This run uses the IHP SG13G2 PDK with a modified .lib file. The gates' delay, capacitance and power values were changed, so the results differ from those of the original IHP SG13G2. The other PDK files (.lef, .gds, wire RC) are unchanged.

File: src/rtl/mux8_rr_arbiter.sv
// Round-robin owner of the shared 8:1 mux select, with beat-count fairness and
// a valid/ready qualification of the mux output toward the downstream consumer.
module mux8_rr_arbiter #(
  parameter int unsigned MAX_BEATS = 4
) (
  input  logic       clk,
  input  logic       reset,
  input  logic [7:0] req,
  input  logic       out_ready,
  output logic [7:0] gnt,
  output logic [2:0] sel,
  output logic       out_valid,
  output logic       busy
);

  typedef enum logic {IDLE, GRANT} state_t;

  state_t     state_q, state_d;
  logic [7:0] gnt_q, gnt_d;
  logic [2:0] sel_q, sel_d;
  logic [2:0] last_q, last_d;
  logic [7:0] cnt_q, cnt_d;

  logic       owner_req;
  logic       beat;
  logic       limit_hit;
  logic [7:0] others;
  logic [2:0] win;

  // First set bit of r, scanning upward from last+1 and wrapping past 7.
  function automatic logic [2:0] rr_pick(input logic [7:0] r, input logic [2:0] last);
    logic [2:0] idx;
    rr_pick = 3'd0;
    for (int i = 7; i >= 0; i--) begin
      idx = last + 3'd1 + 3'(i);
      if (r[idx]) rr_pick = idx;
    end
  endfunction

  assign owner_req = |(gnt_q & req);
  assign beat      = owner_req & out_ready;
  assign limit_hit = beat && (({1'b0, cnt_q} + 9'd1) == 9'(MAX_BEATS));
  assign others    = req & ~gnt_q;
  assign win       = rr_pick(others, last_q);

  always_comb begin
    state_d = state_q;
    gnt_d   = gnt_q;
    sel_d   = sel_q;
    last_d  = last_q;
    cnt_d   = cnt_q;
    case (state_q)
      IDLE: begin
        if (req != 8'd0) begin
          state_d = GRANT;
          gnt_d   = 8'd1 << win;
          sel_d   = win;
          last_d  = win;
          cnt_d   = 8'd0;
        end
      end
      GRANT: begin
        if (!owner_req || limit_hit) begin
          if (others != 8'd0) begin
            gnt_d  = 8'd1 << win;
            sel_d  = win;
            last_d = win;
            cnt_d  = 8'd0;
          end else if (owner_req) begin
            // Limit reached with nobody else waiting: keep the grant, restart the count.
            cnt_d = 8'd0;
          end else begin
            state_d = IDLE;
            gnt_d   = 8'd0;
            sel_d   = 3'd0;
            cnt_d   = 8'd0;
          end
        end else if (beat) begin
          cnt_d = cnt_q + 8'd1;
        end
      end
      default: begin
        state_d = IDLE;
        gnt_d   = 8'd0;
        sel_d   = 3'd0;
        cnt_d   = 8'd0;
      end
    endcase
  end

  always_ff @(posedge clk or posedge reset) begin
    if (reset) begin
      state_q <= IDLE;
      gnt_q   <= 8'd0;
      sel_q   <= 3'd0;
      last_q  <= 3'd7;
      cnt_q   <= 8'd0;
    end else begin
      state_q <= state_d;
      gnt_q   <= gnt_d;
      sel_q   <= sel_d;
      last_q  <= last_d;
      cnt_q   <= cnt_d;
    end
  end

  assign gnt       = gnt_q;
  assign sel       = sel_q;
  assign busy      = (state_q == GRANT);
  assign out_valid = owner_req;

endmodule

File: config.mk
export PLATFORM = ihp-sg13g2
export DESIGN_NAME = mux8_rr_arbiter
export DESIGN_NICKNAME = d
export VERILOG_FILES = /design/src/rtl/mux8_rr_arbiter.sv
export SDC_FILE = /design/constraint.sdc
export NUM_CORES = 1
export LEC_CHECK = 0
export CORE_MARGIN = 18
export CORE_UTILIZATION = 40
export DETAILED_ROUTE_END_ITERATION = 10
export DONT_BUFFER_PORTS = 1
export GPL_TIMING_DRIVEN = 1
export LIB_FILES = /design/modified/sg13g2_stdcell_typ_1p20V_25C.lib
export PLACE_DENSITY_LB_ADDON = 0.3
export SLEW_MARGIN = 20
export SYNTH_ARGS = -nofsm -noshare
export SYNTH_HDL_FRONTEND = slang
export SYNTH_SLANG_ARGS = --single-unit
export TNS_END_PERCENT = 30
File: constraint.sdc
create_clock -name clk -period 1.2 [get_ports clk]
set_input_delay 0.12 -clock clk [delete_from_list [all_inputs] [get_ports clk]]
set_output_delay 0.12 -clock clk [all_outputs]
set_load 0.02 [all_outputs]
File: ihp-sg13g2_excerpts/config.mk
# Excerpt of ihp-sg13g2/config.mk
# The design's config.mk overrides what is set with ?=.
export DONT_USE_CELLS += \
sg13g2_lgcp_1 \
sg13g2_sighold \
sg13g2_slgcp_1 \
sg13g2_dfrbp_2
export IO_PLACER_V ?= Metal2
export IO_PLACER_H ?= Metal3
export CORE_MARGIN ?= 17.5
export PLACE_DENSITY ?= 0.65
export MIN_ROUTING_LAYER    ?= Metal2
export MAX_ROUTING_LAYER    ?= Metal5
File: ihp-sg13g2_excerpts/tech.lef
# Excerpt of ihp-sg13g2/lef/sg13g2_tech.lef
LAYER Metal1
  TYPE ROUTING ;
  DIRECTION HORIZONTAL ;
  PITCH 0.42 ;
  WIDTH 0.16 ;
END Metal1
LAYER Metal2
  TYPE ROUTING ;
  DIRECTION VERTICAL ;
  PITCH 0.48 ;
  WIDTH 0.20 ;
END Metal2
LAYER Metal3
  TYPE ROUTING ;
  DIRECTION HORIZONTAL ;
  PITCH 0.42 ;
  WIDTH 0.20 ;
END Metal3
LAYER Metal4
  TYPE ROUTING ;
  DIRECTION VERTICAL ;
  PITCH 0.48 ;
  WIDTH 0.20 ;
END Metal4
LAYER Metal5
  TYPE ROUTING ;
  DIRECTION HORIZONTAL ;
  PITCH 0.42 ;
  WIDTH 0.20 ;
END Metal5
# Excerpt of ihp-sg13g2/lef/sg13g2_stdcell.lef
SITE CoreSite
  CLASS CORE ;
  SIZE 0.48 BY 3.78 ;
END CoreSite
File: ihp-sg13g2_excerpts/setRC.tcl
# Excerpt of ihp-sg13g2/setRC.tcl
# Resistance in kohm and capacitance in pF, per um of wire. Final timing uses extracted values instead.
set_layer_rc -layer Metal2 -resistance 2.53519E-03 -capacitance 1.69121E-04
set_layer_rc -layer Metal3 -resistance 1.54329E-03 -capacitance 1.82832E-04
set_layer_rc -layer Metal4 -resistance 6.31424E-04 -capacitance 1.66454E-04
set_layer_rc -layer Metal5 -resistance 6.84051E-04 -capacitance 8.57431E-05
set_wire_rc -signal -resistance 2.07259E-03 -capacitance 1.73072E-04
set_wire_rc -clock -resistance 2.48603E-03 -capacitance 1.44812E-04
File: ihp-sg13g2_excerpts/modified/cells.lib
/* Modified .lib (not the original IHP SG13G2 values) */
/* Excerpt of the modified library that the flow read. It holds, for a selection of cell families,
   the type with the most total area after synthesis of the first run. It also covers part of the
   worst setup path after layout of the first run. Delay tables are given for some arcs of that
   path, cut to the rows and columns near its slews and loads. Of an arc's conditions, only those
   that set its delay on the path are kept. The other tables are samples, cut to their first index
   points. Other cells, attributes and tables are omitted. */
/* /design/modified/sg13g2_stdcell_typ_1p20V_25C.lib (modified) */
library (sg13g2_stdcell_typ_1p20V_25C) {
  delay_model : table_lookup;
  capacitive_load_unit (1,pf);
  leakage_power_unit : "1pW";
  time_unit : "1ns";
  voltage_unit : "1V";
  nom_voltage : 1.2;
  power_lut_template (POWER_7x7ds1) {
    variable_1 : input_transition_time;
    variable_2 : total_output_net_capacitance;
  }
  lu_table_template (TIMING_DELAY_7x7ds1) {
    variable_1 : input_net_transition;
    variable_2 : total_output_net_capacitance;
  }
  power_lut_template (passive_POWER_7x1ds1) {
    variable_1 : input_transition_time;
  }
  cell (sg13g2_a21o_1) {
    area : 12.7008;
    cell_leakage_power : 180.457;
    pin (X) {
      direction : "output";
      function : "((A1*A2)+B1)";
    }
    pin (A1) {
      direction : "input";
      capacitance : 0.00241865;
      rise_capacitance : 0.00241188;
      fall_capacitance : 0.00242542;
    }
    pin (A2) {
      direction : "input";
      capacitance : 0.00249853;
      rise_capacitance : 0.00253774;
      fall_capacitance : 0.00245932;
    }
    pin (B1) {
      direction : "input";
      capacitance : 0.00234215;
      rise_capacitance : 0.0023994;
      fall_capacitance : 0.00228491;
    }
  }
  cell (sg13g2_a221oi_1) {
    area : 14.5152;
    pin (Y) {
      direction : "output";
      function : "!((A1*A2)+(B1*B2)+C1)";
      timing () {
        related_pin : "C1";
        timing_sense : negative_unate;
        timing_type : combinational;
        when : "(!A1 * !A2 * B1 * !B2)";
        cell_rise (TIMING_DELAY_7x7ds1) {
          index_1 ("0.0186, 0.0966, 0.174");
          index_2 ("0.001, 0.0234");
          values ( \
            "0.0340678, 0.127616", \
            "0.0499707, 0.145701", \
            "0.0612035, 0.163658" \
          );
        }
      }
    }
    pin (A1) {
      direction : "input";
      capacitance : 0.00264023;
      rise_capacitance : 0.00261771;
      fall_capacitance : 0.00266275;
    }
    pin (A2) {
      direction : "input";
      capacitance : 0.0026722;
      rise_capacitance : 0.00271518;
      fall_capacitance : 0.00262923;
    }
    pin (B1) {
      direction : "input";
      capacitance : 0.00260283;
      rise_capacitance : 0.00259543;
      fall_capacitance : 0.00261024;
    }
    pin (B2) {
      direction : "input";
      capacitance : 0.00268833;
      rise_capacitance : 0.00274587;
      fall_capacitance : 0.00263079;
    }
    pin (C1) {
      direction : "input";
      capacitance : 0.00254175;
      rise_capacitance : 0.0026107;
      fall_capacitance : 0.0024728;
    }
  }
  cell (sg13g2_and2_1) {
    area : 9.072;
    cell_leakage_power : 108.712;
    pin (X) {
      direction : "output";
      function : "(A*B)";
      timing () {
        related_pin : "A";
        timing_sense : positive_unate;
        timing_type : combinational;
        cell_rise (TIMING_DELAY_7x7ds1) {
          index_1 ("0.0186, 0.0966");
          index_2 ("0.001, 0.0234");
          values ( \
            "0.0636456, 0.129679", \
            "0.0945477, 0.161515" \
          );
        }
      }
    }
    pin (A) {
      direction : "input";
      capacitance : 0.00292394;
      rise_capacitance : 0.00292603;
      fall_capacitance : 0.00292185;
    }
    pin (B) {
      direction : "input";
      capacitance : 0.00291654;
      rise_capacitance : 0.00297792;
      fall_capacitance : 0.00285515;
    }
  }
  cell (sg13g2_buf_1) {
    area : 7.2576;
    cell_leakage_power : 93.7694;
    pin (X) {
      direction : "output";
      function : "A";
    }
    pin (A) {
      direction : "input";
      capacitance : 0.00219549;
      rise_capacitance : 0.00222395;
      fall_capacitance : 0.00216703;
    }
  }
  cell (sg13g2_buf_8) {
    area : 23.5872;
    pin (X) {
      direction : "output";
      function : "A";
      timing () {
        related_pin : "A";
        timing_sense : positive_unate;
        timing_type : combinational;
        cell_fall (TIMING_DELAY_7x7ds1) {
          index_1 ("0.0186, 0.0966");
          index_2 ("0.001, 0.1872");
          values ( \
            "0.0397157, 0.0810079", \
            "0.0631247, 0.105179" \
          );
        }
      }
    }
    pin (A) {
      direction : "input";
      capacitance : 0.00830881;
      rise_capacitance : 0.00844758;
      fall_capacitance : 0.00817004;
    }
  }
  cell (sg13g2_dfrbpq_1) {
    area : 48.9888;
    cell_leakage_power : 408.413;
    pin (Q) {
      direction : "output";
      function : "IQ";
    }
    pin (CLK) {
      direction : "input";
      capacitance : 0.00329592;
      rise_capacitance : 0.00353353;
      fall_capacitance : 0.00301871;
      internal_power () {
        rise_power (passive_POWER_7x1ds1) {
          index_1 ("0.0186, 0.0966");
          values ( \
            "0.0142504, 0.013752" \
          );
        }
      }
    }
    pin (D) {
      direction : "input";
      capacitance : 0.00168935;
      rise_capacitance : 0.00167734;
      fall_capacitance : 0.00170137;
    }
    pin (RESET_B) {
      direction : "input";
      capacitance : 0.00605313;
      rise_capacitance : 0.00606494;
      fall_capacitance : 0.00604327;
    }
    ff (IQ,IQN) {
      clear : "RESET_B'";
      clocked_on : "CLK";
      next_state : "D";
    }
  }
  cell (sg13g2_dfrbpq_2) {
    area : 50.8032;
    pin (Q) {
      direction : "output";
      function : "IQ";
      timing () {
        related_pin : "CLK";
        timing_sense : non_unate;
        timing_type : rising_edge;
        cell_fall (TIMING_DELAY_7x7ds1) {
          index_1 ("0.0186, 0.0966");
          index_2 ("0.001, 0.0468, 0.078");
          values ( \
            "0.135105, 0.185627, 0.214025", \
            "0.165542, 0.216006, 0.244435" \
          );
        }
      }
    }
    pin (CLK) {
      direction : "input";
      capacitance : 0.00330708;
      rise_capacitance : 0.00354509;
      fall_capacitance : 0.00302939;
    }
    pin (D) {
      direction : "input";
      capacitance : 0.0016937;
      rise_capacitance : 0.00168186;
      fall_capacitance : 0.00170556;
    }
    pin (RESET_B) {
      direction : "input";
      capacitance : 0.00610556;
      rise_capacitance : 0.00611789;
      fall_capacitance : 0.00609529;
    }
    ff (IQ,IQN) {
      clear : "RESET_B'";
      clocked_on : "CLK";
      next_state : "D";
    }
  }
  cell (sg13g2_inv_16) {
    area : 34.4736;
    pin (Y) {
      direction : "output";
      function : "!(A)";
      timing () {
        related_pin : "A";
        timing_sense : negative_unate;
        timing_type : combinational;
        cell_rise (TIMING_DELAY_7x7ds1) {
          index_1 ("0.0186, 0.0966");
          index_2 ("0.001, 0.3744, 0.624");
          values ( \
            "0.0173015, 0.0804425, 0.120115", \
            "0.0303773, 0.118811, 0.159941" \
          );
        }
      }
    }
    pin (A) {
      direction : "input";
      capacitance : 0.0478947;
      rise_capacitance : 0.048746;
      fall_capacitance : 0.0470433;
    }
  }
  cell (sg13g2_inv_8) {
    area : 18.144;
    cell_leakage_power : 564.259;
    pin (Y) {
      direction : "output";
      function : "!(A)";
    }
    pin (A) {
      direction : "input";
      capacitance : 0.0246958;
      rise_capacitance : 0.0251373;
      fall_capacitance : 0.0242542;
    }
  }
  cell (sg13g2_mux2_1) {
    area : 18.144;
    pin (X) {
      direction : "output";
      function : "(!S*A0)+(S*A1)";
      timing () {
        related_pin : "A1";
        timing_sense : positive_unate;
        timing_type : combinational;
        cell_fall (TIMING_DELAY_7x7ds1) {
          index_1 ("0.0186, 0.0966");
          index_2 ("0.001, 0.0234, 0.039");
          values ( \
            "0.0960236, 0.17005, 0.207192", \
            "0.127388, 0.202393, 0.239728" \
          );
        }
      }
    }
    pin (A0) {
      direction : "input";
      capacitance : 0.0025303;
      rise_capacitance : 0.00256894;
      fall_capacitance : 0.00249165;
    }
    pin (A1) {
      direction : "input";
      capacitance : 0.002625;
      rise_capacitance : 0.00266348;
      fall_capacitance : 0.00258651;
    }
    pin (S) {
      direction : "input";
      capacitance : 0.00459578;
      rise_capacitance : 0.0046379;
      fall_capacitance : 0.00455367;
    }
  }
  cell (sg13g2_mux4_1) {
    area : 38.1024;
    cell_leakage_power : 409.178;
    pin (X) {
      direction : "output";
      function : "(A0*(!S0*!S1))+(A1*(S0*!S1))+(A2*(!S0*S1))+(A3*(S0*S1))";
      internal_power () {
        related_pin : "S1";
        rise_power (POWER_7x7ds1) {
          index_1 ("0.0186, 0.0966, 0.174");
          index_2 ("0.001, 0.0234");
          values ( \
            "0.00929559, 0.00966959", \
            "0.00966234, 0.0101153", \
            "0.0100023, 0.0103449" \
          );
        }
      }
    }
    pin (A0) {
      direction : "input";
      capacitance : 0.00253198;
      rise_capacitance : 0.00257155;
      fall_capacitance : 0.00249242;
    }
    pin (A1) {
      direction : "input";
      capacitance : 0.00251136;
      rise_capacitance : 0.0025485;
      fall_capacitance : 0.00247424;
    }
    pin (A2) {
      direction : "input";
      capacitance : 0.00253076;
      rise_capacitance : 0.00256875;
      fall_capacitance : 0.00249276;
    }
    pin (A3) {
      direction : "input";
      capacitance : 0.00258696;
      rise_capacitance : 0.00262388;
      fall_capacitance : 0.00255002;
    }
    pin (S0) {
      direction : "input";
      capacitance : 0.00750639;
      rise_capacitance : 0.0089459;
      fall_capacitance : 0.00606688;
    }
    pin (S1) {
      direction : "input";
      capacitance : 0.00456643;
      rise_capacitance : 0.0046167;
      fall_capacitance : 0.00451615;
    }
  }
  cell (sg13g2_nand2_1) {
    area : 7.2576;
    cell_leakage_power : 57.6844;
    pin (Y) {
      direction : "output";
      function : "!(A*B)";
    }
    pin (A) {
      direction : "input";
      capacitance : 0.00282821;
      rise_capacitance : 0.00286909;
      fall_capacitance : 0.00278734;
    }
    pin (B) {
      direction : "input";
      capacitance : 0.00291856;
      rise_capacitance : 0.00303411;
      fall_capacitance : 0.002803;
    }
  }
  cell (sg13g2_nand3b_1) {
    area : 12.7008;
    pin (Y) {
      direction : "output";
      function : "!(!A_N*B*C)";
      timing () {
        related_pin : "A_N";
        timing_sense : positive_unate;
        timing_type : combinational;
        cell_fall (TIMING_DELAY_7x7ds1) {
          index_1 ("0.0186, 0.0966");
          index_2 ("0.001, 0.0234, 0.039");
          values ( \
            "0.0533037, 0.14984, 0.215165", \
            "0.0753963, 0.171946, 0.237457" \
          );
        }
      }
    }
    pin (A_N) {
      direction : "input";
      capacitance : 0.00217811;
      rise_capacitance : 0.00220747;
      fall_capacitance : 0.00214874;
    }
    pin (B) {
      direction : "input";
      capacitance : 0.00291363;
      rise_capacitance : 0.00301721;
      fall_capacitance : 0.00281003;
    }
    pin (C) {
      direction : "input";
      capacitance : 0.00293004;
      rise_capacitance : 0.00304893;
      fall_capacitance : 0.00281116;
    }
  }
  cell (sg13g2_nor4_1) {
    area : 10.8864;
    cell_leakage_power : 71.8285;
    pin (Y) {
      direction : "output";
      function : "!(A+B+C+D)";
      timing () {
        related_pin : "A";
        timing_sense : negative_unate;
        timing_type : combinational;
        cell_rise (TIMING_DELAY_7x7ds1) {
          index_1 ("0.0186, 0.0966");
          index_2 ("0.001, 0.0234, 0.039");
          values ( \
            "0.0950134, 0.313734, 0.464095", \
            "0.115752, 0.335112, 0.485854" \
          );
        }
      }
    }
    pin (A) {
      direction : "input";
      capacitance : 0.00259847;
      rise_capacitance : 0.00256859;
      fall_capacitance : 0.00262835;
    }
    pin (B) {
      direction : "input";
      capacitance : 0.00261261;
      rise_capacitance : 0.00260467;
      fall_capacitance : 0.00262054;
    }
    pin (C) {
      direction : "input";
      capacitance : 0.00258593;
      rise_capacitance : 0.00259797;
      fall_capacitance : 0.00257388;
    }
    pin (D) {
      direction : "input";
      capacitance : 0.00246435;
      rise_capacitance : 0.00254428;
      fall_capacitance : 0.00238444;
    }
  }
  cell (sg13g2_o21ai_1) {
    area : 9.072;
    cell_leakage_power : 75.984;
    pin (Y) {
      direction : "output";
      function : "!((A1+A2)*B1)";
      timing () {
        related_pin : "B1";
        timing_sense : negative_unate;
        timing_type : combinational;
        when : "(!A1 * A2)";
        cell_fall (TIMING_DELAY_7x7ds1) {
          index_1 ("0.0186, 0.0966");
          index_2 ("0.001, 0.0234");
          values ( \
            "0.0287005, 0.117896", \
            "0.0482396, 0.155011" \
          );
        }
      }
      internal_power () {
        related_pin : "B1";
        rise_power (POWER_7x7ds1) {
          index_1 ("0.0186, 0.0966");
          index_2 ("0.001, 0.0234, 0.039");
          values ( \
            "0.00157079, 0.00204713, 0.00204006", \
            "0.00142854, 0.00182821, 0.00186435" \
          );
        }
      }
    }
    pin (A1) {
      direction : "input";
      capacitance : 0.00300068;
      rise_capacitance : 0.00308312;
      fall_capacitance : 0.00291824;
    }
    pin (A2) {
      direction : "input";
      capacitance : 0.00297313;
      rise_capacitance : 0.00313951;
      fall_capacitance : 0.00280676;
    }
    pin (B1) {
      direction : "input";
      capacitance : 0.00285657;
      rise_capacitance : 0.00293666;
      fall_capacitance : 0.00277648;
    }
  }
  cell (sg13g2_or4_1) {
    area : 14.5152;
    cell_leakage_power : 109.216;
    pin (X) {
      direction : "output";
      function : "(A+B+C+D)";
      timing () {
        related_pin : "A";
        timing_sense : positive_unate;
        timing_type : combinational;
        cell_rise (TIMING_DELAY_7x7ds1) {
          index_1 ("0.0186, 0.0966");
          index_2 ("0.001, 0.0234, 0.039");
          values ( \
            "0.0601195, 0.1221, 0.161425", \
            "0.0984607, 0.160305, 0.199643" \
          );
        }
      }
    }
    pin (A) {
      direction : "input";
      capacitance : 0.00209616;
      rise_capacitance : 0.00210683;
      fall_capacitance : 0.00208549;
    }
    pin (B) {
      direction : "input";
      capacitance : 0.00202269;
      rise_capacitance : 0.00205112;
      fall_capacitance : 0.00199427;
    }
    pin (C) {
      direction : "input";
      capacitance : 0.00199616;
      rise_capacitance : 0.00203745;
      fall_capacitance : 0.00195487;
    }
    pin (D) {
      direction : "input";
      capacitance : 0.00192965;
      rise_capacitance : 0.00201412;
      fall_capacitance : 0.00184519;
    }
  }
  cell (sg13g2_xnor2_1) {
    area : 14.5152;
    cell_leakage_power : 171.395;
    pin (Y) {
      direction : "output";
      function : "!(A^B)";
      timing () {
        related_pin : "A";
        timing_sense : non_unate;
        timing_type : combinational;
        cell_rise (TIMING_DELAY_7x7ds1) {
          index_1 ("0.0186, 0.0966");
          index_2 ("0.001, 0.0234, 0.039");
          values ( \
            "0.0527642, 0.180823, 0.268057", \
            "0.0794797, 0.212026, 0.299613" \
          );
        }
      }
    }
    pin (A) {
      direction : "input";
      capacitance : 0.00607153;
      rise_capacitance : 0.00610738;
      fall_capacitance : 0.00603569;
    }
    pin (B) {
      direction : "input";
      capacitance : 0.00549537;
      rise_capacitance : 0.00551838;
      fall_capacitance : 0.00547237;
    }
  }
}
(results with the modified .lib)
## The excerpt's cells in the synthesized netlist of the first run

Cells by type:

| library cell | count | area of all instances (sq um) |
|---|---|---|
| dfrbpq_1 | 23 | 1126.7 |
| mux4_1 | 10 | 381.0 |
| o21ai_1 | 28 | 254.0 |
| nand2_1 | 27 | 196.0 |
| mux2_1 | 9 | 163.3 |
| a21o_1 | 9 | 114.3 |
| nor4_1 | 10 | 108.9 |
| a221oi_1 | 6 | 87.1 |
| and2_1 | 7 | 63.5 |
| buf_1 | 7 | 50.8 |
| or4_1 | 3 | 43.5 |
| nand3b_1 | 3 | 38.1 |
| inv_8 | 1 | 18.1 |
| xnor2_1 | 1 | 14.5 |
| types not in the excerpt (21) | 88 | 916.0 |
| all cells | 232 | 3575.9 |

## Worst setup path after layout of the first run, arc by arc

Loads are pin plus wire capacitance. Wire resistance can move a delay away from a plain table lookup.

| launch | value |
|---|---|
| kind | flip-flop to flip-flop |
| launch clock arrival | 0.1153 ns |

Arcs:

| library cell | timing arc | edges | input wire delay (ns) | slew at the input (ns) | fanout | load (pF) | cell delay (ns) |
|---|---|---|---|---|---|---|---|
| dfrbpq_2 | CLK -> Q | rise -> fall | 0.0000 | 0.0286 | 2 | 0.0174 | 0.1570 |
| buf_8 | A -> X | fall -> fall | 0.0000 | 0.0319 | 1 | 0.0486 | 0.0540 |
| inv_16 | A -> Y | fall -> rise | 0.0007 | 0.0208 | 7 | 0.0667 | 0.0280 |
| mux4_1 | S0 -> X | rise -> fall | 0.0025 | 0.0234 | 2 | 0.0114 | 0.2324 |
| buf_2 | A -> X | fall -> fall | 0.0002 | 0.0625 | 2 | 0.0081 | 0.0574 |
| mux2_1 | A1 -> X | fall -> fall | 0.0001 | 0.0168 | 2 | 0.0112 | 0.1290 |
| a221oi_1 | C1 -> Y | fall -> rise | 0.0002 | 0.0567 | 1 | 0.0037 | 0.0534 |
| o21ai_1 | B1 -> Y | rise -> fall | 0.0000 | 0.0644 | 1 | 0.0053 | 0.0593 |
| mux2_2 | S -> X | fall -> fall | 0.0000 | 0.0484 | 3 | 0.0180 | 0.1687 |
| buf_2 | A -> X | fall -> fall | 0.0004 | 0.0569 | 2 | 0.0066 | 0.0545 |
| nand3b_1 | A_N -> Y | fall -> fall | 0.0000 | 0.0155 | 2 | 0.0119 | 0.0994 |
| o21ai_1 | A1 -> Y | fall -> rise | 0.0001 | 0.0864 | 1 | 0.0024 | 0.0955 |

| end of the path | value |
|---|---|
| data arrival time | 1.3082 ns |
| data required time | 1.2162 ns |
| slack | -0.0920 ns |

(results with the modified .lib)
==> results.yml, run 1 <==
status:
  status: "finished with violations"
  violations: "negative setup slack"
sta:
  fanout_violations: 0
  final_max_slew_viol_count: 0
  min_period_over_period_pct: 108
  finClkSkew_ns: 0.00416
  slew_headroom_pct: 92.6
  clock.fmax_mhz: 774
  finalSetupViolations: 11
  fin_crit_ns: 1.29
  hold_slack_ns: 0.0894
  worst_pin_slew_ns: 0.185
  fin_ws_ns: -0.0920
  hold_viol: 0
  final.setup.tns_ns: -0.723
  rsz0062_at_grt: "yes"
setup_path:
  end_kind: "flip-flop"
  worstPathArrival_ns: 1.31
  crit_fanout: 7
  critPathRequiredTime_ns: 1.22
  worstSetupPathType: "flip-flop to flip-flop"
  critPathLaunchType: "flip-flop"
detailed_routing:
  wire_per_inst_um: 24.4
  viasPerCell: 6.47
  first_iter_violations: 110
  vias: 2168
  dr.pass1.iters: 4
  route.detailed.drc: 0
  detail_route.wirelength_um: 8190
  antenna_left: 0
placement:
  place.port_buffers: 0
  routabilityCongestion: 0.518
  post_dp_cell_area_um2: 4200
  place_inst: 319
  hpwl_um: 6550
clocking:
  cts_hold_buf: 0
  cts.sinks: 23
  clkTransAtPathRegs_ns: 0.03
  clockBufferDepth: 2
  cts_tree: "done"
  cts_made_buffers: 5
  clk-insertion-delay-late_ns: 0.12
  htree_levels: 2
  cts-root-buf: "buf_4"
global_routing:
  grt_pass1_wl_um: 12900
  grt_pass1_vias: 2105
  antenna_found_initial: 0
  grt_use_total_pct: 6.58
  overflow: 0
  grt_max_degree: 9
synthesis:
  netlist_top_cells_area: "dfrbpq_1, mux4_1, o21ai_1"
  avgSynthCellArea_um2: 15.4
  ys_seq_area_share_pct: 31.5
  synthCells: 232
  ys_types: 35
  syn_area_um2: 3580
  yosys_warnings: 1
  synth_fp_nets: 243
  synth_top_cell_area_share_pct: 31.5
  synth_seq_cells: 23
  synth_top_area_cell: "dfrbpq_1"
floorplan:
  num_io_pins: 24
  fp.dieW_um: 131
  tap_cells: 0
  die-area_um2: 17000
  num_rows: 24
  start_util_pct: 41.9
  die_h_um: 131
  core-area_um2: 8530
pwr:
  switchingPower_mw: 2.29
  power_leakage_nw: 186
  intPower_mw: 4.09
  power_frac_seq_pct: 30.1
  power_density_nw_per_um2: 1430
  comb_power_share_pct: 64.3
  p_clk_share_pct: 5.7
  ir_drop_v: 0.0145
  switching_share_pct: 35.9
final_layout:
  areaGrowthSynthToFinish_pct: 24.6
  n_antenna_cell: 0
  fin_area_um2: 4450
  final_cells: 335
  drive_gt1_share_pct: 14.3
  fin_nets: 345
min_path:
  holdCritPathClass: "primary input to flip-flop"
run:
  maxCapViolations: 0
[placed cells by master (no fill, tap or decap), drive strengths merged, types with 11 or more instances in the layout]
cell / synthesis / final
nand2: 27 / 27
nand2b: 14 / 14
dfrbpq: 23 / 23
nor2b: 13 / 13
o21ai: 28 / 28
mux2: 11 / 11
buf: 10 / 113
nand3: 11 / 11
nor2: 13 / 13
[area by class of cell]
class | instances | area (um^2)
fillers | 518 | 4080
multi-input cells | 195 | 2330
flip-flops and latches | 23 | 1130
repair buffers | 105 | 835
clock buffers | 8 | 102
inverters | 4 | 56.2
[path summary, 6_finish.rpt]
kind / startpoint / to / slack (ns) / depth (start not counted)
worst max-delay path: last_q[0]$_DFFE_PP1P_ / gnt[3]$_DFFE_PP0P_ / -0.09 / 11
worst min-delay path: out_ready / cnt_q[0]$_DFFE_PP0P_ / 0.09 / 2
worst max register to register: last_q[0]$_DFFE_PP1P_ / gnt[3]$_DFFE_PP0P_ / -0.09 / 11
worst min register to register: cnt_q[6]$_DFFE_PP0P_ / cnt_q[6]$_DFFE_PP0P_ / 0.24 / 1
max in group asynchronous: reset / cnt_q[1]$_DFFE_PP0P_ / 0.79 / 2
min in group asynchronous: reset / gnt[2]$_DFFE_PP0P_ / 0.21 / 1
[metal layers]
layer / vias to the layer above / routed length (um) / track usage [%]
Metal3: 60 / 3470 / 9.86
Metal5: - / 0 / 0
Metal1: 1101 / - / -
Metal4: 0 / 325 / 0
Metal2: 1007 / 4390 / 17.5
[critical path, stage by stage, from the launching register on]
cell and delay (ns):
dfrbpq_2 0.16, buf_8 0.05, inv_16 0.03, mux4_1 0.23, buf_2 0.06, mux2_1 0.13, a221oi_1 0.05, o21ai_1 0.06
mux2_2 0.17, buf_2 0.05, nand3b_1 0.10, o21ai_1 0.10
[through the flow]
step | power, mW | util, % | setup WS [ns]
after floorplan | 4.44 | - | -0.0764
after global placement | 5.62 | 49.2 | -0.0685
after detailed placement | 5.68 | 49.2 | -0.0940
after CTS | 6.20 | 51.4 | -0.0958
after global routing | 6.77 | 52.2 | -0.180
final | 6.38 | 52.2 | -0.0920
[cell usage after synthesis, drive strengths merged]
cell and n:
nand3 11, a21o 9, xnor2 1, nor2b 13
a221oi 6, a21oi 8, mux2 11, buf 10
and2 7, nand4 3, or3 2, nand3b 3
nor3 3, and3 3, nand2 27, inv 4
or2 2, mux4 10, o21ai 28, nor2 13
nor4 10, dfrbpq 23, or4 3, a22oi 7
xor2 1, nand2b 14
[state kept, by name (all words and copies together), names as in the netlist]
signal and count:
last_q 3, busy 1, sel 3, cnt_q 8, gnt 8
[logic make-up after synthesis]
family	Yosys count	share of synthesized area [%]
compound gates	58	16.9
mux	21	16.3
flops	23	31.5
buf+inv	14	4.52
xor+xnor	2	0.812
simple gates	114	29.9
[power groups by stage]
| stage | clock, mW | sequential (mW) | combinational [mW] |
|---|---|---|---|
| 6_report | 0.362 | 1.92 | 4.10 |
| 2_1_floorplan | 0 | 1.94 | 2.50 |
| 3_3_place_gp | 0 | 1.93 | 3.69 |
| 3_5_place_dp | 0 | 1.93 | 3.75 |
| 5_1_grt | 0.403 | 1.94 | 4.43 |
| 4_1_cts | 0.373 | 1.91 | 3.91 |
[what timing repair did]
action	4_1_cts	5_1_grt
setup endpoints to repair	13	14
setup buffers	4	4
gates cloned	0	0
gates resized for setup	8	12
pin swaps	3	8
endpoints found under the hold margin	0	0
Power figures use the tool's default switching activity.
==> inputs of run 2 (changes only) <==
- clock period: 1.2 -> 1.4 ns (I/O delays scaled with it)
(results with the modified .lib)
==> run 2 against run 1 <==
  * Worst hold slack gained 0.022 ns
  * Design area shrank 12%
  * The flow now finishes without violations
  * Largest power group unchanged
  * Total power shrank 24%
  * Fmax shrank 3.6%
  * Global-route usage shrank 0.51 points
  * Sequential share of layout area grew 3.3 points
  * Via count shrank 12%
  * Register-to-register slack gained 0.15 ns
  * Utilization shrank 6.0 points
==> results.yml, run 2 (same netlist as run 1, synthesis figures left out) <==
status:
  status: "finished clean"
setup_path:
  cp-endpoint: "gnt[4]$_DFFE_PP0P_"
  r2r_start: "last_q[0]$_DFFE_PP1P_"
  setup.reg_to_reg.worst_slack_ns: 0.06
  end_kind: "flip-flop"
  crit_fanout: 8
  worstSetupPathType: "flip-flop to flip-flop"
  critPathLaunchType: "flip-flop"
  crit_path_start: "last_q[0]$_DFFE_PP1P_"
  r2r_cells: 9
  worstPathArrival_ns: 1.35
  critPathRequiredTime_ns: 1.41
  timing.rr.end: "gnt[4]$_DFFE_PP0P_"
pwr:
  switchingPower_mw: 1.75
  comb_power_share_pct: 59.5
  intPower_mw: 3.11
  power_frac_seq_pct: 34.5
  ir_drop_v: 0.00823
  switching_share_pct: 36.0
  power_leakage_nw: 202
  p_clk_share_pct: 6.0
  power_density_nw_per_um2: 1230
min_path:
  holdCritPathClass: "primary input to flip-flop"
detailed_routing:
  antenna_left: 0
  first_iter_violations: 87
  routed-wl-metal3_um: 3260
  viasPerCell: 6.85
  route.detailed.drc: 0
  detail_route.wirelength_um: 7460
  metal4_length_um: 172
  vias: 1910
  dr.pass1.iters: 4
  wire_per_inst_um: 26.7
  wl_metal2_um: 4010
placement:
  place.port_buffers: 0
  hpwl_um: 6100
  routabilityCongestion: 0.513
floorplan:
  fp.dieW_um: 131
  die-area_um2: 17000
  start_util_pct: 41.9
  num_io_pins: 24
  die_h_um: 131
  num_rows: 24
  core-area_um2: 8530
  tap_cells: 0
clocking:
  cts.sinks: 23
  cts-root-buf: "buf_4"
  cts_hold_buf: 0
  clkTransAtPathRegs_ns: 0.03
  cts_tree: "done"
  clk-insertion-delay-late_ns: 0.12
  clockBufferDepth: 2
  cts_made_buffers: 5
  htree_levels: 2
global_routing:
  overflow: 0
  grt_pass1_vias: 1863
  antenna_found_initial: 0
  grt_pass1_wl_um: 11900
  grt_max_degree: 9
  grt_use_total_pct: 6.08
sta:
  hold_viol: 0
  final_max_slew_viol_count: 0
  clock.fmax_mhz: 746
  fin_crit_ns: 1.34
  final.setup.tns_ns: 0
  slew_headroom_pct: 91.8
  min_period_over_period_pct: 95.7
  fanout_violations: 0
  finClkSkew_ns: 0.00325
  finalSetupViolations: 0
  worst_pin_slew_ns: 0.205
  rsz0062_at_grt: "no"
run:
  maxCapViolations: 0
final_layout:
  final_common_cell: "buf_1"
  fin_nets: 291
  areaGrowthSynthToFinish_pct: 10.1
  finish.utilization_pct: 46.2
  drive_gt1_share_pct: 10.8
  final_cell_mix: "buf_1, o21ai_1, nand2_1, dfrbpq_1, nand2b_1"
  n_antenna_cell: 0
  fillers: 530
run 2: cell count changes in the layout (fill, tap and decap cells not counted), sizes merged:
cell and delta:
buf -56
run 2: how the worst min path moves through the flow:
stage	cells past startpoint	endpoint	slack (ns)	from
finish	2	cnt_q[0]$_DFFE_PP0P_	0.11	out_ready
global route	2	cnt_q[0]$_DFFE_PP0P_	0.12	out_ready
CTS	2	cnt_q[0]$_DFFE_PP0P_	0.11	out_ready
detailed placement	2	cnt_q[0]$_DFFE_PP0P_	0.23	out_ready
global placement	2	cnt_q[0]$_DFFE_PP0P_	0.23	out_ready
floorplan	1	cnt_q[6]$_DFFE_PP0P_	0.22	cnt_q[6]$_DFFE_PP0P_
run 2: critical path, stage by stage (launching register included):
cell and delay, ns:
dfrbpq_2 0.18, inv_8 0.05, buf_1 0.07, mux4_1 0.24
mux2_1 0.15, mux2_1 0.13, a221oi_1 0.11, nand2b_1 0.07
a21oi_1 0.11, o21ai_1 0.12
run 2: timing repair:
item / 4_1_cts / 5_1_grt
resized for setup: 0 / 8
endpoints found under the setup margin: 0 / 10
setup buffers: 0 / 8
run 2: stage by stage:
step           hold WS [ns]  cells  total power [mW]  instance area [um^2]  worst slack, ns
4_1_cts               0.108    271              4.74                  3870           0.0140
2_1_floorplan         0.220    232              3.80                  3580            0.116
3_5_place_dp          0.233    265              4.44                  3780           0.0336
6_report              0.111    279              4.86                  3940           0.0600
5_1_grt               0.117    279              5.15                  3940          0.00123
3_3_place_gp          0.230    265              4.41                  3780           0.0567
run 2: per-layer routing:
metal / part of all wire, % / up-vias / GRT usage, %
Metal4: 2.3 / 3 / 0
Metal2: 54 / 883 / 16.0
Metal5: 0.20 / - / 0
Metal1: - / 987 / -
Metal3: 44 / 37 / 9.19
run 2: power by group through the flow:
stage | clock network, mW | registers [mW] | logic [mW]
CTS | 0.293 | 1.67 | 2.78
global placement | 0 | 1.67 | 2.74
detailed placement | 0 | 1.67 | 2.77
floorplan | 0 | 1.66 | 2.14
finish | 0.290 | 1.68 | 2.89
global route | 0.318 | 1.70 | 3.13
run 2: area by class of cell:
type                            count  area, um^2  area share, %
Multi-Input combinational cell    195        2290           58.1
Timing Repair Buffer               51         392           9.95
Inverter                            4        39.9           1.01
Clock buffer                        6        87.1           2.21
Sequential cell                    23        1130           28.7
==> inputs of run 3 (changes only) <==
--- a/constraint.sdc
+++ b/constraint.sdc
@@ -3,2 +3,2 @@
 set_output_delay 0.14 -clock clk [all_outputs]
-set_load 0.02 [all_outputs]
+set_load 0.01 [all_outputs]
(results with the modified .lib)
==> run 3 against run 2 <==
  * Sequential share of layout area down 0.11 points
  * Worst hold slack got worse by 0.0024 ns
  * Clock skew down 0.0014 ns
  * Register-to-register slack hardly changed
  * Routed wire length rose by 2.8%
  * Critical path depth unchanged
  * Combinational power is essentially flat
  * Cell count increased by 0.72%
  * Worst setup slack gained 0.013 ns
  * Clock power decreased by 1%
  * Critical path type unchanged
  * Critical endpoint is now gnt[5]$_DFFE_PP0P_
  * Largest cell class unchanged
  * Largest power group unchanged
==> results.yml, run 3 (same netlist as run 1, synthesis figures left out) <==
status:
  status: "finished clean"
detailed_routing:
  vias: 1943
  route.detailed.drc: 0
  antenna_left: 0
  dr.pass1.iters: 4
  wire_per_inst_um: 27.3
  detail_route.wirelength_um: 7670
  viasPerCell: 6.91
  first_iter_violations: 106
final_layout:
  n_antenna_cell: 0
  final_cells: 281
  drive_gt1_share_pct: 9.96
  fin_nets: 293
  final_common_cell: "buf_1"
  finish.utilization_pct: 46.3
  areaGrowthSynthToFinish_pct: 10.6
  final_cell_mix: "buf_1, o21ai_1, nand2_1, dfrbpq_1, nand2b_1"
  fillers: 525
  fin_area_um2: 3950
min_path:
  holdCritPathClass: "primary input to flip-flop"
setup_path:
  worstSetupPathType: "flip-flop to flip-flop"
  critPathLaunchType: "flip-flop"
  crit_fanout: 7
  worstPathArrival_ns: 1.34
  critPathRequiredTime_ns: 1.41
  end_kind: "flip-flop"
floorplan:
  die_h_um: 131
  fp.dieW_um: 131
  num_io_pins: 24
  core-area_um2: 8530
  tap_cells: 0
  start_util_pct: 41.9
  die-area_um2: 17000
  num_rows: 24
global_routing:
  grt_pass1_wl_um: 12200
  use_metal4_pct: 0
  metal3_usage_pct: 9.31
  overflow: 0
  busiest_layer: "Metal2"
  grt_use_total_pct: 6.18
  antenna_found_initial: 0
  grt_max_degree: 9
  use_metal2_pct: 16.3
  grt_pass1_vias: 1864
sta:
  hold_viol: 0
  slew_headroom_pct: 90.9
  finClkSkew_ns: 0.00187
  fin_ws_ns: 0.0733
  fin_crit_ns: 1.33
  final_max_slew_viol_count: 0
  clock.fmax_mhz: 754
  fanout_violations: 0
  finalSetupViolations: 0
  worst_pin_slew_ns: 0.229
  min_period_over_period_pct: 94.8
pwr:
  switchingPower_mw: 1.69
  ir_drop_v: 0.0140
  intPower_mw: 3.13
  comb_power_share_pct: 59.9
  power_frac_seq_pct: 34.2
  power_leakage_nw: 202
  total_power_mw: 4.83
  p_clk_share_pct: 5.9
  switching_share_pct: 35.1
  power_density_nw_per_um2: 1220
run:
  maxCapViolations: 0
clocking:
  clk-insertion-delay-late_ns: 0.12
  htree_levels: 2
  cts_tree: "done"
  cts_made_buffers: 5
  cts-root-buf: "buf_4"
  cts.sinks: 23
  clockBufferDepth: 2
  clkTransAtPathRegs_ns: 0.03
placement:
  hpwl_um: 6140
  place.port_buffers: 0
  post-place-ws_ns: 0.0255
  place_inst: 266
  routabilityCongestion: 0.509
  post_dp_cell_area_um2: 3790
-- run 3: changes by cell type in the layout (fill, tap and decap cells not counted) --
cell    delta
and3_2     -2
mux2_2     +1
and3_1     +2
buf_1      +3
buf_2      -1
mux2_1     -1
-- run 3: final cells by class --
cell class | instances | area, um^2 | area share, %
timing repair buffer | 53 | 405 | 10.2
multi-input combinational | 195 | 2290 | 58.0
sequential | 23 | 1130 | 28.6
clock buffer | 6 | 87.1 | 2.20
inverter | 4 | 39.9 | 1.01
-- run 3: through the flow --
step | setup TNS [ns] | hold slack [ns]
after global placement | 0 | 0.227
after global routing | -0.00986 | 0.106
after CTS | 0 | 0.104
after detailed placement | 0 | 0.229
after floorplan | 0 | 0.220
final | 0 | 0.109
-- run 3: routing by layer --
layer | routed length [um] | up-vias | share of wire, %
Metal5 | 0 | - | 0
Metal4 | 322 | 0 | 4.2
Metal3 | 3360 | 62 | 44
Metal2 | 3990 | 891 | 52
Metal1 | - | 990 | -
-- run 3: path summary, 6_finish.rpt --
path                                            from                     to  slack, ns  cells after the start
max in group asynchronous                      reset  last_q[2]$_DFFE_PP1P_       0.84                      3
worst min-delay path                       out_ready   cnt_q[0]$_DFFE_PP0P_       0.11                      2
worst min register to register  cnt_q[7]$_DFFE_PP0P_   cnt_q[7]$_DFFE_PP0P_       0.23                      1
min in group asynchronous                      reset   cnt_q[6]$_DFFE_PP0P_       0.26                      1
worst max register to register    gnt[1]$_DFFE_PP0P_     gnt[5]$_DFFE_PP0P_       0.07                      9
worst max-delay path              gnt[1]$_DFFE_PP0P_     gnt[5]$_DFFE_PP0P_       0.07                      9
-- run 3: critical path: stages (launching register included) --
cell and delay [ns]:
dfrbpq_1 0.17, nor2b_2 0.05, buf_1 0.04, mux4_1 0.19, mux2_1 0.14, nand2b_1 0.06
o21ai_1 0.11, mux2_2 0.24, or3_1 0.14, o21ai_1 0.07
-- run 3: what timing repair did --
item,in CTS,in global routing
setup endpoints to repair,0,12
resized for setup,0,5
hold buffers,0,0
setup buffers,0,9
-- run 3: power groups by stage --
stage | registers [mW] | clock network, mW | logic [mW]
floorplan | 1.63 | 0 | 2.14
global placement | 1.65 | 0 | 2.73
detailed placement | 1.65 | 0 | 2.76
CTS | 1.64 | 0.295 | 2.77
global route | 1.67 | 0.315 | 3.16
finish | 1.65 | 0.286 | 2.89
